<file path="config.mk">
export PLATFORM = ihp-sg13g2
export DESIGN_NAME = prescaled_multitimer
export DESIGN_NICKNAME = d
export VERILOG_FILES = /design/src/rtl/timer_pkg.sv /design/src/rtl/prescaled_multitimer_tick_prescaler.sv /design/src/rtl/prescaled_multitimer.sv
export SDC_FILE = /design/constraint.sdc
export NUM_CORES = 1
export LEC_CHECK = 0
export ABC_AREA = 1
export BUFFER_PORTS_ARGS = -buffer_cell sg13g2_buf_2
export CAP_MARGIN = 30
export CORE_ASPECT_RATIO = 0.6
export CORE_MARGIN = 30
export CORE_UTILIZATION = 57
export CTS_CLUSTER_DIAMETER = 150
export DETAILED_ROUTE_END_ITERATION = 8
export GPL_ROUTABILITY_DRIVEN = 0
export GPL_TIMING_DRIVEN = 0
export PLACE_DENSITY = 0.82
export SLEW_MARGIN = 25
export SYNTH_ARGS = -nofsm -noshare
export SYNTH_HDL_FRONTEND = slang
export SYNTH_SLANG_ARGS = --single-unit
</file>
<file path="constraint.sdc">
create_clock -name clock_i -period 1.8 [get_ports clock_i]
set_clock_uncertainty 0.2 [all_clocks]
set_input_delay 0.45 -clock clock_i [delete_from_list [all_inputs] [get_ports clock_i]]
set_output_delay 0.45 -clock clock_i [all_outputs]
set_load 0.01 [all_outputs]
</file>
<file path="src/rtl/timer_pkg.sv">
// rtl/timer_pkg.sv - shared types for the prescaled multi-channel compare timer
package timer_pkg;

    typedef enum logic {
        IDLE = 1'b0,
        RUN  = 1'b1
    } timer_state_e;

endpackage

</file>
<file path="src/rtl/prescaled_multitimer_tick_prescaler.sv">
// rtl/prescaled_multitimer_tick_prescaler.sv - clock divider producing a tick every div_i+1 enabled clocks
module tick_prescaler #(
    parameter int PRESCALE_WIDTH = 4
) (
    input  logic                      clock_i,
    input  logic                      reset_n_i,
    input  logic                      clear_i,
    input  logic                      enable_i,
    input  logic [PRESCALE_WIDTH-1:0] div_i,
    output logic                      tick_o
);

    logic [PRESCALE_WIDTH-1:0] cnt_q;
    logic [PRESCALE_WIDTH-1:0] cnt_d;

    assign tick_o = enable_i && !clear_i && (cnt_q == div_i);

    always_comb begin
        cnt_d = cnt_q;
        if (clear_i) begin
            cnt_d = '0;
        end else if (enable_i) begin
            cnt_d = tick_o ? '0 : cnt_q + PRESCALE_WIDTH'(1);
        end
    end

    always_ff @(posedge clock_i or negedge reset_n_i) begin
        if (!reset_n_i) begin
            cnt_q <= '0;
        end else begin
            cnt_q <= cnt_d;
        end
    end

endmodule

</file>
<file path="src/rtl/prescaled_multitimer.sv">
// rtl/prescaled_multitimer.sv - multi-channel compare timer with prescaler, one-shot/periodic modes and stop
module prescaled_multitimer
    import timer_pkg::*;
#(
    parameter int TIMER_WIDTH    = 8,
    parameter int CHANNELS       = 4,
    parameter int PRESCALE_WIDTH = 4
) (
    input  logic                      clock_i,
    input  logic                      reset_n_i,
    input  logic [PRESCALE_WIDTH-1:0] prescale_i,
    input  logic [TIMER_WIDTH-1:0]    period_i,
    input  logic                      periodic_i,
    input  logic [TIMER_WIDTH-1:0]    compare_i [CHANNELS],
    input  logic                      start_i,
    input  logic                      stop_i,
    output logic                      running_o,
    output logic [TIMER_WIDTH-1:0]    count_o,
    output logic [CHANNELS-1:0]       expired_o,
    output logic [CHANNELS-1:0]       strobe_o,
    output logic                      wrap_o
);

    timer_state_e              state_q, state_d;
    logic                      start_q;
    logic [TIMER_WIDTH-1:0]    count_q, count_d;
    logic [TIMER_WIDTH-1:0]    period_q, period_d;
    logic [PRESCALE_WIDTH-1:0] prescale_q, prescale_d;
    logic                      periodic_q, periodic_d;
    logic                      wrap_q, wrap_d;

    logic                      start_edge;
    logic                      running;
    logic                      tick;
    logic                      advance;
    logic                      at_period;
    logic [TIMER_WIDTH-1:0]    count_inc;

    assign start_edge = start_i && !start_q;
    assign running    = (state_q == RUN);
    assign at_period  = (count_q == period_q);
    assign count_inc  = count_q + TIMER_WIDTH'(1);
    // A start edge outranks stop; stop suppresses the tick of its own cycle.
    assign advance    = running && !start_edge && !stop_i && tick;

    tick_prescaler #(
        .PRESCALE_WIDTH(PRESCALE_WIDTH)
    ) u_tick_prescaler (
        .clock_i  (clock_i),
        .reset_n_i(reset_n_i),
        .clear_i  (start_edge),
        .enable_i (running),
        .div_i    (prescale_q),
        .tick_o   (tick)
    );

    always_comb begin
        state_d    = state_q;
        count_d    = count_q;
        period_d   = period_q;
        prescale_d = prescale_q;
        periodic_d = periodic_q;
        wrap_d     = 1'b0;
        if (start_edge) begin
            state_d    = RUN;
            count_d    = '0;
            period_d   = period_i;
            prescale_d = prescale_i;
            periodic_d = periodic_i;
        end else if (running && stop_i) begin
            state_d = IDLE;
        end else if (advance) begin
            if (at_period) begin
                wrap_d = 1'b1;
                if (periodic_q) begin
                    count_d = '0;
                end else begin
                    state_d = IDLE;
                end
            end else begin
                count_d = count_inc;
            end
        end
    end

    always_ff @(posedge clock_i or negedge reset_n_i) begin
        if (!reset_n_i) begin
            state_q    <= IDLE;
            start_q    <= 1'b0;
            count_q    <= '0;
            period_q   <= '1;
            prescale_q <= '0;
            periodic_q <= 1'b0;
            wrap_q     <= 1'b0;
        end else begin
            state_q    <= state_d;
            start_q    <= start_i;
            count_q    <= count_d;
            period_q   <= period_d;
            prescale_q <= prescale_d;
            periodic_q <= periodic_d;
            wrap_q     <= wrap_d;
        end
    end

    for (genvar g = 0; g < CHANNELS; g++) begin : g_channel
        logic [TIMER_WIDTH-1:0] cmp_q, cmp_d;
        logic                   exp_q, exp_d;
        logic                   stb_q, stb_d;

        always_comb begin
            cmp_d = cmp_q;
            exp_d = exp_q;
            stb_d = 1'b0;
            if (start_edge) begin
                cmp_d = compare_i[g];
                exp_d = (compare_i[g] == '0);
                stb_d = exp_d;
            end else if (advance) begin
                if (at_period) begin
                    // Wrap clears every channel; zero compares re-expire at once.
                    if (periodic_q) begin
                        exp_d = (cmp_q == '0);
                        stb_d = exp_d;
                    end
                end else if (count_inc >= cmp_q) begin
                    exp_d = 1'b1;
                    stb_d = !exp_q;
                end
            end
        end

        always_ff @(posedge clock_i or negedge reset_n_i) begin
            if (!reset_n_i) begin
                cmp_q <= '1;
                exp_q <= 1'b0;
                stb_q <= 1'b0;
            end else begin
                cmp_q <= cmp_d;
                exp_q <= exp_d;
                stb_q <= stb_d;
            end
        end

        assign expired_o[g] = exp_q;
        assign strobe_o[g]  = stb_q;
    end

    assign running_o = running;
    assign count_o   = count_q;
    assign wrap_o    = wrap_q;

endmodule

</file>
Word level (Yosys, flattened, before mapping)
Cells that the tools add are included.
{"block": "totals", "ff_bits": 68, "inputBits": 49, "word_cells": 123, "output_inout_bits": 18}
{"block": "op_classes", "addsub": 2, "n_eq_ne": 5, "muxes": 57, "order_cmp": 4, "reduce_logical": 35}
{"cell": "zero test 8 bit", "count": 8}
{"cell": "2-to-1 mux 1 bit", "count": 49}
{"cell": "2-to-1 mux 8 bit", "count": 5}
{"cell": ">= comparator 8 bit", "count": 4}
{"cell": "AND reduction 3 bit", "count": 6}
{"cell": "nonzero test 3 bit", "count": 6}
{"cell": "2-to-1 mux 4 bit", "count": 3}
{"cell": "adder 8 x 1 -> 8 bit (second input constant)", "count": 1}
{"cell": "== test 8 bit", "count": 1}
{"cell": "zero test 1 bit", "count": 7}
{"cell": "logical AND 1 bit", "count": 6}
{"cell": "adder 4 x 1 -> 4 bit (second input constant)", "count": 1}
{"cell": "== test 4 bit", "count": 1}
{"cell": "nonzero test 2 bit", "count": 2}
{"cell": "inequality test 3 x 1 -> 1 bit (second input constant)", "count": 1}
{"cell": "inequality test 3 x 2 -> 1 bit (second input constant)", "count": 1}
{"cell": "inequality test 2 x 1 -> 1 bit (second input constant)", "count": 1}

Depth between registers and ports, before layout
Gate-level depths: netlist of the first run.
{"block": "logic_depth", "ltp_word": 9, "depth_mapped": 16, "depth_no_buf": 15}

Hierarchy
A second synthesis of the first run with hierarchy kept.
{"block": "unflattened", "hier_cells": 461, "hier_area_um2": 6722.2}
{"mod": "prescaled_multitimer", "instances": 1, "area_each_um2": 6243.2, "seq_area_each_um2": 3135.3, "cells_each": 429}
{"mod": "tick_prescaler", "instances": 1, "area_each_um2": 479.0, "seq_area_each_um2": 196.0, "cells_each": 32}

Worst setup path before layout of the first run
OpenSTA, ideal clock, no wires.
{"block": "synth_path", "kind": "input-to-reg", "startpoint": "input port start_i", "endpoint": "register count_q[1], in the netlist count_o[1]", "n_path_buf": 1, "setup_slack_ns": 0.139, "setup_time_ns": 0.123, "stages": 10, "t_required_ns": 1.477, "arrival_time_ns": 1.338, "cell_sequence": "nor2b_1 nor3_1 and3_1 inv_1 nor2_1 nand2_1 nand2_1 buf_2 a21oi_1 a21oi_1"}
{"block": "synth_between", "elab_chain_len": 7, "word_cells_on_any_way": 11, "cone_classes": "2 x eq/ne; 1 x mux; 8 x reduce/logical"}
{"element": "from (decl)", "line_no": "prescaled_multitimer.sv:15", "text": "input logic start_i,"}
{"element": "logical AND 1 bit (*)", "line_no": "prescaled_multitimer.sv:39", "text": "assign start_edge = start_i && !start_q;"}
{"element": "zero test 1 bit", "line_no": "prescaled_multitimer_tick_prescaler.sv:16, prescaled_multitimer.sv:44"}
{"element": "logical AND 1 bit", "line_no": "prescaled_multitimer_tick_prescaler.sv:16, prescaled_multitimer.sv:44"}
{"element": "logical AND 1 bit (on tied branches)", "line_no": "prescaled_multitimer.sv:44, prescaled_multitimer_tick_prescaler.sv:16"}
{"element": "logical AND 1 bit", "line_no": "prescaled_multitimer.sv:44", "text": "assign advance = running && !start_edge && !stop_i && tick;"}
{"element": "nonzero test 2 bit (no source line)"}
{"element": "AND reduction 3 bit (no source line)"}
{"element": "to (signal assigned)", "line_no": "prescaled_multitimer.sv:98", "text": "count_q <= count_d;"}
{"element": "to (decl)", "line_no": "prescaled_multitimer.sv:26", "text": "logic [TIMER_WIDTH-1:0] count_q, count_d;"}
Every way passes the cells marked *; elsewhere a longest branch is shown, timed or not.
A chain may end at the register's enable or synchronous reset.

Worst setup path after layout of the first run
{"block": "layout_path", "startpoint": "register count_q[1], in the netlist count_o[1]", "endpoint": "register g_channel[1].stb_q"}
{"block": "layout_between", "elab_chain_len": 6, "word_cells_on_any_way": 7, "cone_classes": "1 x add/sub; 1 x order compare; 1 x eq/ne; 4 x mux"}
{"element": "adder 8 x 1 -> 8 bit", "line_no": "prescaled_multitimer.sv:42", "text": "assign count_inc = count_q + TIMER_WIDTH'(1);"}
{"element": ">= comparator 8 bit", "line_no": "prescaled_multitimer.sv:126", "text": "end else if (count_inc >= cmp_q) begin"}
{"element": "2-to-1 mux 1 bit", "line_no": "prescaled_multitimer.sv:126"}
{"element": "2-to-1 mux 1 bit (*)", "line_no": "prescaled_multitimer.sv:120", "text": "if (at_period) begin"}
{"element": "2-to-1 mux 1 bit (*)", "line_no": "prescaled_multitimer.sv:119", "text": "end else if (advance) begin"}
{"element": "2-to-1 mux 1 bit (*)", "line_no": "prescaled_multitimer.sv:115", "text": "if (start_edge) begin"}
{"element": "net g_channel[1].stb_d", "line_no": "prescaled_multitimer.sv:109", "text": "logic stb_q, stb_d;"}
{"element": "to (signal assigned)", "line_no": "prescaled_multitimer.sv:141", "text": "stb_q <= stb_d;"}
{"element": "to (decl)", "line_no": "prescaled_multitimer.sv:109"}
The timed path passes the listed nets; every way through them passes the cells marked *.

==> impl_metrics.json, run 1 <==
{
  "yosysSeqAreaShare_pct": 49.6,
  "cts.sinks": 68,
  "ys_types": 24,
  "drv_fanout": 1,
  "critPathLaunch": "count_o[1]",
  "clkTransAtPathRegs_ps": 30,
  "p_sw_share_pct": 22.4,
  "setup_viol": 2,
  "cp-start-kind": "flop",
  "min_path_type": "primary input to flop",
  "cts_tree": "done",
  "syn_area_mm2": 0.00671,
  "rsz0062_at_grt": "yes",
  "fin_crit_ps": 1830,
  "dpl.hpwl_mm": 13.0,
  "cts_hold_buf": 0,
  "die_h_um": 144,
  "syn-num-nets": 519,
  "tap_cells": 0,
  "ant_nets": 0,
  "clk_latency_ps": 310,
  "dr.pass1.iters": 4,
  "synth_mux_area_share_pct": 0.811,
  "hold_viol_final": 0,
  "drive_gt1_share_pct": 28.3,
  "dieArea_mm2": 0.0288,
  "core_region_area_mm2": 0.0116,
  "track_usage_pct": 7.92,
  "cts.path.max_buffers": 2,
  "clock-root-buffer": "buf_8",
  "viasPerCell": 6.31,
  "pre_cts_ws_ps": -587,
  "synth_top_area_share_pct": 49.6,
  "numCtsBuffers": 17,
  "synth_largest_area_cell": "dfrbpq_1",
  "intPower_mw": 4.03,
  "synth-simple-area-share_pct": 30.9,
  "wire_per_inst_um": 28.7,
  "num-fill-cells": 475,
  "total_power_mw": 5.20,
  "io_buffer_count": 66,
  "ys.flop_type": "dfrbpq_1",
  "tightest_slew_ps": 356,
  "p_comb_share_pct": 16.5,
  "holdPathStages": 1,
  "syn2layout_area_growth_pct": 33.0,
  "synth_seq_cells": 68,
  "vias": 3989,
  "synth-compound-area-share_pct": 10.3,
  "crit_end": "g_channel[1].stb_q",
  "crit_fanout": 8,
  "p_clk_share_pct": 36.7,
  "io_pins": 67,
  "drc_errors": 0,
  "drt-initial-drc-count": 291,
  "worst_slack_ps": -29.2,
  "violations": "max-fanout violations, negative setup slack",
  "rows": 22,
  "cp.arrival_ps": 1800,
  "cap_violations": 0,
  "multi_input_area_mm2": 0.00319,
  "worst_path_largest_cell_delay_ps": 190,
  "slew_viol_final": 0,
  "p_seq_share_pct": 46.8,
  "vdd_drop_max_v": 0.0212,
  "cpMostUsedCell": "nand2_2",
  "layout_common_cells": "nand2_1, buf_2, buf_1, dfrbpq_1, nor2_1",
  "max_slew_margin_pct": 85.8,
  "grt_pass1_wl_mm": 25.6,
  "cp.required_ps": 1770,
  "r2r_cells": 18,
  "status": "complete, but fails checks",
  "powerDensity_mw_per_mm2": 582,
  "fp.dieW_um": 200,
  "fmax_ghz": 0.547,
  "crit_type": "flop to flop",
  "fin_crit_sh_pct": 102,
  "r2r_slack_ps": -30,
  "r2r_start": "count_o[1]",
  "antenna_found_initial": 0,
  "cp_slowest_cell": "dfrbpq_1",
  "h-tree-depth": 4,
  "gr-total-overflow": 0,
  "nets": 671,
  "synthCells": 470,
  "yosysWarnings": 1,
  "synth_comb_area_leader": "simple AND/OR/NAND/NOR gates",
  "whs_ps": 49.5,
  "grt_max_degree": 17,
  "initial_utilization_pct": 57.8,
  "diodes": 0,
  "reg2reg_to": "g_channel[1].stb_q",
  "routed_wl_mm": 18.1,
  "synth-xor-area-share_pct": 2.60,
  "critical_path.cell_chain": "buf_8, nand2_2, buf_1, nor2_2, nand2_2, buf_8, nand2_2, nand2_2, buf_8, a21oi_2, nand2_2, nand2_2, nand2_2, nand2_2, nand3_1, nand2_1, nand2_1, nand2_2",
  "grt_pass1_vias": 3814,
  "end_kind": "flop",
  "synthTopCellsByArea": "dfrbpq_1, nand2_1, a21oi_1",
  "ff_latch_area_mm2": 0.00333,
  "leakagePower_nw": 247,
  "p_switching_mw": 1.16,
  "syn_area_per_cell_um2": 14.3
}
-- per-layer routing --
layer	vias up	routed length, um	share of wire [%]	track usage (%)
Metal5	-	67	0.37	0
Metal4	13	1400	7.7	0.403
Metal1	1900	-	-	-
Metal2	1805	8200	45	17.5
Metal3	271	8470	47	14.1
-- worst max-delay path, delay by kind of cell, from the launching register on --
kind	cells	cell delay, ps
buffers and inverters	4	390
flip-flops	1	190
AND/OR/NAND/NOR	13	860
AO/OA/AOI/OAI	1	70
-- how the worst min path moves through the flow --
stage                       startpoint                  to  slack [ps]
floorplan           g_channel[0].exp_q  g_channel[0].exp_q          70
detailed placement  g_channel[1].exp_q  g_channel[1].exp_q          90
global placement    g_channel[3].exp_q  g_channel[3].exp_q          90
finish                         start_i             start_q          50
global route                   start_i             start_q           5
CTS                            start_i             start_q          30
-- kinds of logic after synthesis --
group,after synthesis
AOI/OAI and AO/OA,76
xor gates and xnor gates,12
and+or+nand+nor,254
buffers and inverters,57
DFF,68
muxes,3
-- state kept, by name (all words and copies together) (netlist names) --
signal                  flops
g_channel.stb_q             4
running_o                   1
start_q                     1
period_q                    8
count_o                     8
wrap_o                      1
prescale_q                  4
g_channel.cmp_q            32
periodic_q                  1
u_tick_prescaler.cnt_q      4
g_channel.exp_q             4
-- Yosys cell counts, types with 2 or more instances --
library cell / count
nor2b_1: 7
o21ai_1: 13
dfrbpq_1: 68
nand3_1: 25
inv_1: 36
nand2_1: 107
buf_1: 18
nor4_1: 10
buf_8: 2
xor2_1: 10
xnor2_1: 2
nand4_1: 9
mux2_1: 3
nor2_1: 67
nor3_1: 5
nor2_2: 3
nand2_2: 17
a21oi_1: 62
-- power by group through the flow --
stage | Clock [mW] | Combinational (mW) | Sequential, mW
2_1_floorplan | 0 | 0.447 | 2.40
3_3_place_gp | 0 | 0.655 | 2.42
3_5_place_dp | 0 | 0.695 | 2.43
4_1_cts | 1.91 | 0.772 | 2.42
5_1_grt | 1.99 | 0.927 | 2.44
6_report | 1.91 | 0.857 | 2.43
-- per-stage QoR --
| step | util [%] | area (um2) | TNS (ps) | cells |
|---|---|---|---|---|
| after floorplan | - | 6710 | 0 | 470 |
| after detailed placement | 64.7 | 7520 | -26660 | 565 |
| final | 76.8 | 8920 | -48.9 | 632 |
| after global routing | 76.8 | 8920 | -607 | 632 |
| after CTS | 73.9 | 8580 | 0 | 618 |
| after global placement | 62.9 | 7310 | -12400 | 536 |
-- timing repair --
item                                   4_1_cts  5_1_grt
setup endpoints to repair                   53       29
setup buffers                               24       20
endpoints found under the hold margin        0        0
pin swaps                                    5       19
gates resized for setup                     18       60
-- final cells by class --
class	count	share of cell area [%]
multi-input combinational	345	35.7
timing repair buffer	134	13.7
clock inverter	12	0.732
clock buffer	17	8.40
buffer	20	1.85
inverter	36	2.22
sequential	68	37.4
Note: power is estimated with default switching activity, not from simulation.
==> run 2: changes to the inputs <==
- REMOVE_ABC_BUFFERS: default -> 1
==> impl_metrics.json, run 2 (synthesis gave the netlist of run 1 again) <==
{
  "status": "complete, but fails checks",
  "violations": "max-fanout violations",
  "vdd_drop_max_v": 0.0102,
  "clkTransAtPathRegs_ps": 30,
  "pre_cts_ws_ps": -737,
  "grt_pass1_vias": 3602,
  "io_pins": 67,
  "io_buffer_count": 66,
  "end_kind": "flop",
  "clock-root-buffer": "buf_8",
  "cts.path.max_buffers": 2,
  "routed_wl_mm": 16.0,
  "dr.pass1.iters": 4,
  "initial_utilization_pct": 57.8,
  "p_seq_share_pct": 47.7,
  "layout.cells.non_filler": 608,
  "h-tree-depth": 4,
  "critical_path.cell_chain": "buf_2, nor2b_2, buf_2, buf_4, buf_4, nor3_1, and3_1, inv_1, nor2_2, nand2_1, nand2_1, buf_1, a21oi_1, a21oi_1",
  "place_inst": 553,
  "crit_type": "primary input to flop",
  "num-fill-cells": 495,
  "tns_ps": 0,
  "p_switching_mw": 1.09,
  "gr-total-overflow": 0,
  "tap_cells": 0,
  "dpl.hpwl_mm": 12.1,
  "layout_common_cells": "nand2_1, buf_2, dfrbpq_1, nor2_1, a21oi_1",
  "numCtsBuffers": 17,
  "cts.sinks": 68,
  "place_area_mm2": 0.00740,
  "drive_gt1_share_pct": 23.0,
  "whs_ps": 57.1,
  "drc_errors": 0,
  "max_slew_margin_pct": 85.9,
  "fmax_ghz": 0.561,
  "r2r_slack_ps": 70,
  "diodes": 0,
  "tightest_slew_ps": 353,
  "syn2layout_area_growth_pct": 27.7,
  "multi_input_area_mm2": 0.00305,
  "ff_latch_area_mm2": 0.00333,
  "reg2reg_to": "g_channel[0].stb_q",
  "largest_reg_flops": 32,
  "ant_nets": 0,
  "crit_fanout": 8,
  "final_common_cell": "nand2_1",
  "slew_viol_final": 0,
  "stdcell_area_mm2": 0.00857,
  "rows": 22,
  "intPower_mw": 3.98,
  "p_clk_share_pct": 37.3,
  "fin_crit_ps": 1780,
  "rsz0062_at_grt": "yes",
  "p_comb_share_pct": 15.0,
  "die_h_um": 144,
  "worst_path_largest_cell_delay_ps": 160,
  "top_register": "g_channel.cmp_q",
  "cts_tree": "done",
  "cap_violations": 0,
  "cp.required_ps": 1770,
  "fin_crit_sh_pct": 99.0,
  "clk_latency_ps": 300,
  "drt-initial-drc-count": 290,
  "crit_cells": 14,
  "grt_pass1_wl_mm": 23.6,
  "viasPerCell": 6.11,
  "postLayoutCoreUtil_pct": 73.8,
  "powerDensity_mw_per_mm2": 591,
  "total_power_mw": 5.07,
  "worst_slack_ps": 18.3,
  "leakagePower_nw": 260,
  "setup_viol": 0,
  "drv_fanout": 1,
  "dieArea_mm2": 0.0288,
  "antenna_found_initial": 0,
  "wire_per_inst_um": 26.3,
  "cts_hold_buf": 0,
  "vias": 3715,
  "critPathLaunch": "start_i",
  "critPathTopFamily": "buffers and inverters",
  "fp.dieW_um": 200,
  "r2r_start": "count_o[0]",
  "track_usage_pct": 7.13,
  "hold_viol_final": 0,
  "crit_end": "count_o[1]",
  "grt_max_degree": 17,
  "cp.arrival_ps": 1750,
  "cp_slowest_cell": "and3_1",
  "path_buf_inv": 6,
  "cp-start-kind": "primary input",
  "r2r_cells": 14,
  "nets": 647,
  "min_path_type": "primary input to flop",
  "p_sw_share_pct": 21.5,
  "core_region_area_mm2": 0.0116
}
## run 2: power by group through the flow
stage | clock network [mW] | logic (mW) | registers (mW)
floorplan | 0 | 0.361 | 2.42
global placement | 0 | 0.551 | 2.47
global route | 1.97 | 0.840 | 2.44
CTS | 1.91 | 0.686 | 2.43
finish | 1.89 | 0.761 | 2.42
detailed placement | 0 | 0.628 | 2.43
## run 2: layer usage
| layer | wire length (um) | GRT usage [%] |
|---|---|---|
| Metal2 | 7670 | 16.3 |
| Metal3 | 7490 | 12.4 |
| Metal4 | 809 | 0.0896 |
| Metal5 | 0 | 0 |
## run 2: worst min path at each step
stage                                      from                     to  slack [ps]  depth (start not counted)
final                                   start_i                start_q          60                          1
after CTS                               start_i                start_q          40                          1
after global placement       g_channel[3].exp_q     g_channel[3].exp_q          90                          2
after floorplan           g_channel[1].cmp_q[5]  g_channel[1].cmp_q[5]          90                          2
after detailed placement     g_channel[2].exp_q     g_channel[2].exp_q          90                          2
after global routing                    start_i                start_q          50                          1
## run 2: area by class of cell
| type | count | share of cell area (%) |
|---|---|---|
| multi-input combinational | 345 | 35.6 |
| inverter | 36 | 2.41 |
| clock inverter | 12 | 0.762 |
| timing repair buffer | 130 | 13.6 |
| sequential | 68 | 38.9 |
| clock buffer | 17 | 8.74 |
## run 2: repair_timing
action,CTS,global route
setup buffers,9,18
gates cloned,0,0
pin swaps,4,11
gates resized for setup,21,23
setup endpoints to repair,18,16
==> run 3: changes to the inputs <==
--- a/config.mk
+++ b/config.mk
@@ -17,2 +17,3 @@
 export GPL_TIMING_DRIVEN = 0
+export MAX_ROUTING_LAYER = Metal4
 export PLACE_DENSITY = 0.82
==> constraint.sdc (replaced) <==
create_clock -name clock_i -period 1.8 [get_ports clock_i]
set_clock_uncertainty 0.2 [all_clocks]
set_input_delay 0.09 -clock clock_i [delete_from_list [all_inputs] [get_ports clock_i]]
set_output_delay 0.09 -clock clock_i [all_outputs]
set_load 0.01 [all_outputs]
==> impl_metrics.json, run 3 (synthesis gave the netlist of run 1 again) <==
{
  "vdd_drop_max_v": 0.00898,
  "cp.arrival_ps": 1720,
  "p_sw_share_pct": 21.6,
  "grt_pass1_wl_mm": 25.5,
  "grt_pass1_vias": 3814,
  "tightest_slew_ps": 343,
  "cp-start-kind": "flop",
  "crit_type": "flop to flop",
  "tap_cells": 0,
  "place_area_mm2": 0.00740,
  "multi_input_area_mm2": 0.00304,
  "hold_viol_final": 0,
  "leakagePower_nw": 235,
  "drc_errors": 0,
  "postLayoutCoreUtil_pct": 80.2,
  "track_usage_pct": 10.6,
  "vias": 3942,
  "io_pins": 67,
  "h-tree-depth": 4,
  "clkTransAtPathRegs_ps": 30,
  "numCtsBuffers": 17,
  "drt-initial-drc-count": 321,
  "p_comb_share_pct": 16.1,
  "core_region_area_mm2": 0.0116,
  "p_seq_share_pct": 47.1,
  "layout.cells.non_filler": 653,
  "status": "complete, but fails checks",
  "die_h_um": 144,
  "crit_fanout": 8,
  "metal4_length_mm": 1.07,
  "syn2layout_area_growth_pct": 38.9,
  "clock-root-buffer": "buf_8",
  "ff_latch_area_mm2": 0.00334,
  "metal2Wirelength_mm": 8.41,
  "cts.sinks": 68,
  "cap_violations": 0,
  "dpl.hpwl_mm": 12.1,
  "largest_reg_flops": 32,
  "setup_viol": 0,
  "routed_wl_mm": 17.2,
  "dieArea_mm2": 0.0288,
  "final_common_cell": "nand2_1",
  "drive_gt1_share_pct": 21.0,
  "fmax_ghz": 0.568,
  "fin_crit_sh_pct": 97.9,
  "max_slew_margin_pct": 86.3,
  "end_kind": "flop",
  "top_register": "g_channel.cmp_q",
  "stdcell_area_mm2": 0.00932,
  "worst_slack_ps": 37.9,
  "io_buffer_count": 66,
  "total_power_mw": 5.14,
  "drv_fanout": 1,
  "ant_nets": 0,
  "wire_per_inst_um": 26.3,
  "slew_viol_final": 0,
  "viasPerCell": 6.04,
  "p_switching_mw": 1.11,
  "violations": "max-fanout violations",
  "antenna_found_initial": 0,
  "fp.dieW_um": 200,
  "diodes": 0,
  "clk_latency_ps": 290,
  "p_clk_share_pct": 36.9,
  "nets": 692,
  "grt_max_degree": 17,
  "metal3_length_mm": 7.72,
  "place_inst": 553,
  "rows": 22,
  "gr-total-overflow": 0,
  "cts_tree": "done",
  "min_path_type": "primary input to flop",
  "initial_utilization_pct": 57.8,
  "intPower_mw": 4.03,
  "dr.pass1.iters": 5,
  "cp.required_ps": 1760,
  "powerDensity_mw_per_mm2": 551,
  "fin_crit_ps": 1760,
  "layout_common_cells": "nand2_1, buf_2, nor2_1, dfrbpq_1, a21oi_1",
  "cts.path.max_buffers": 2,
  "pre_cts_ws_ps": -418,
  "num-fill-cells": 417
}
run 3: power groups by stage:
stage | combinational (mW) | clock [mW] | sequential [mW]
after floorplan | 0.361 | 0 | 2.42
after global placement | 0.551 | 0 | 2.47
after detailed placement | 0.628 | 0 | 2.43
after CTS | 0.744 | 1.91 | 2.43
after global routing | 0.903 | 1.97 | 2.44
final | 0.825 | 1.89 | 2.42
run 3: metrics by stage:
step / setup TNS [ps] / hold WS, ps
floorplan: -61680 / -77.8
global placement: -112900 / -13.5
detailed placement: -5850 / -10.4
CTS: 0 / 49.9
global route: -602 / 53.0
finish: 0 / 54.8
run 3: layout make-up:
class	count	share of cell area, %
clock buffer	17	8.04
timing repair buffer	175	20.7
multi-input combinational	345	32.6
clock inverter	12	0.701
sequential	68	35.8
inverter	36	2.20
run 3: timing repair:
action,in CTS,in global routing
setup endpoints to repair,17,16
gates resized for setup,18,22
endpoints found under the hold margin,62,0
hold buffers,47,0
pin swaps,4,9
setup buffers,8,16
run 3: path summary, 6_finish.rpt:
check / cells past startpoint / slack [ps] / end / start
worst min-delay path: 5 / 50 / g_channel[3].cmp_q[3] / start_i
worst min register to register: 2 / 110 / g_channel[2].exp_q / g_channel[2].exp_q
worst max-delay path: 17 / 40 / g_channel[0].stb_q / count_o[1]
min in group asynchronous: 3 / 90 / u_tick_prescaler.cnt_q[3] / reset_n_i
worst max register to register: 17 / 40 / g_channel[0].stb_q / count_o[1]
max in group asynchronous: 4 / 880 / g_channel[3].cmp_q[1] / reset_n_i
run 3: critical path: stages, from the launching register on:
cell and delay, ps:
dfrbpq_2 190, buf_8 90, nand2_2 110, nor2_2 110, nand2_2 80, buf_8 90
nand2_1 40, nand2_2 80, buf_8 100, nor2_1 70, nor2_1 60, nand2_1 50
nand2_1 70, nand2_2 50, nand3_1 70, nand2_1 50, nand2_1 70, nand2_1 50
run 3: routing by layer:
metal   track usage, %  up-vias  share of wire [%]
Metal5               -        -                  0
Metal4           0.105        0                6.2
Metal3            12.8      204                 45
Metal2            18.3     1793                 49
Metal1               -     1945                  -
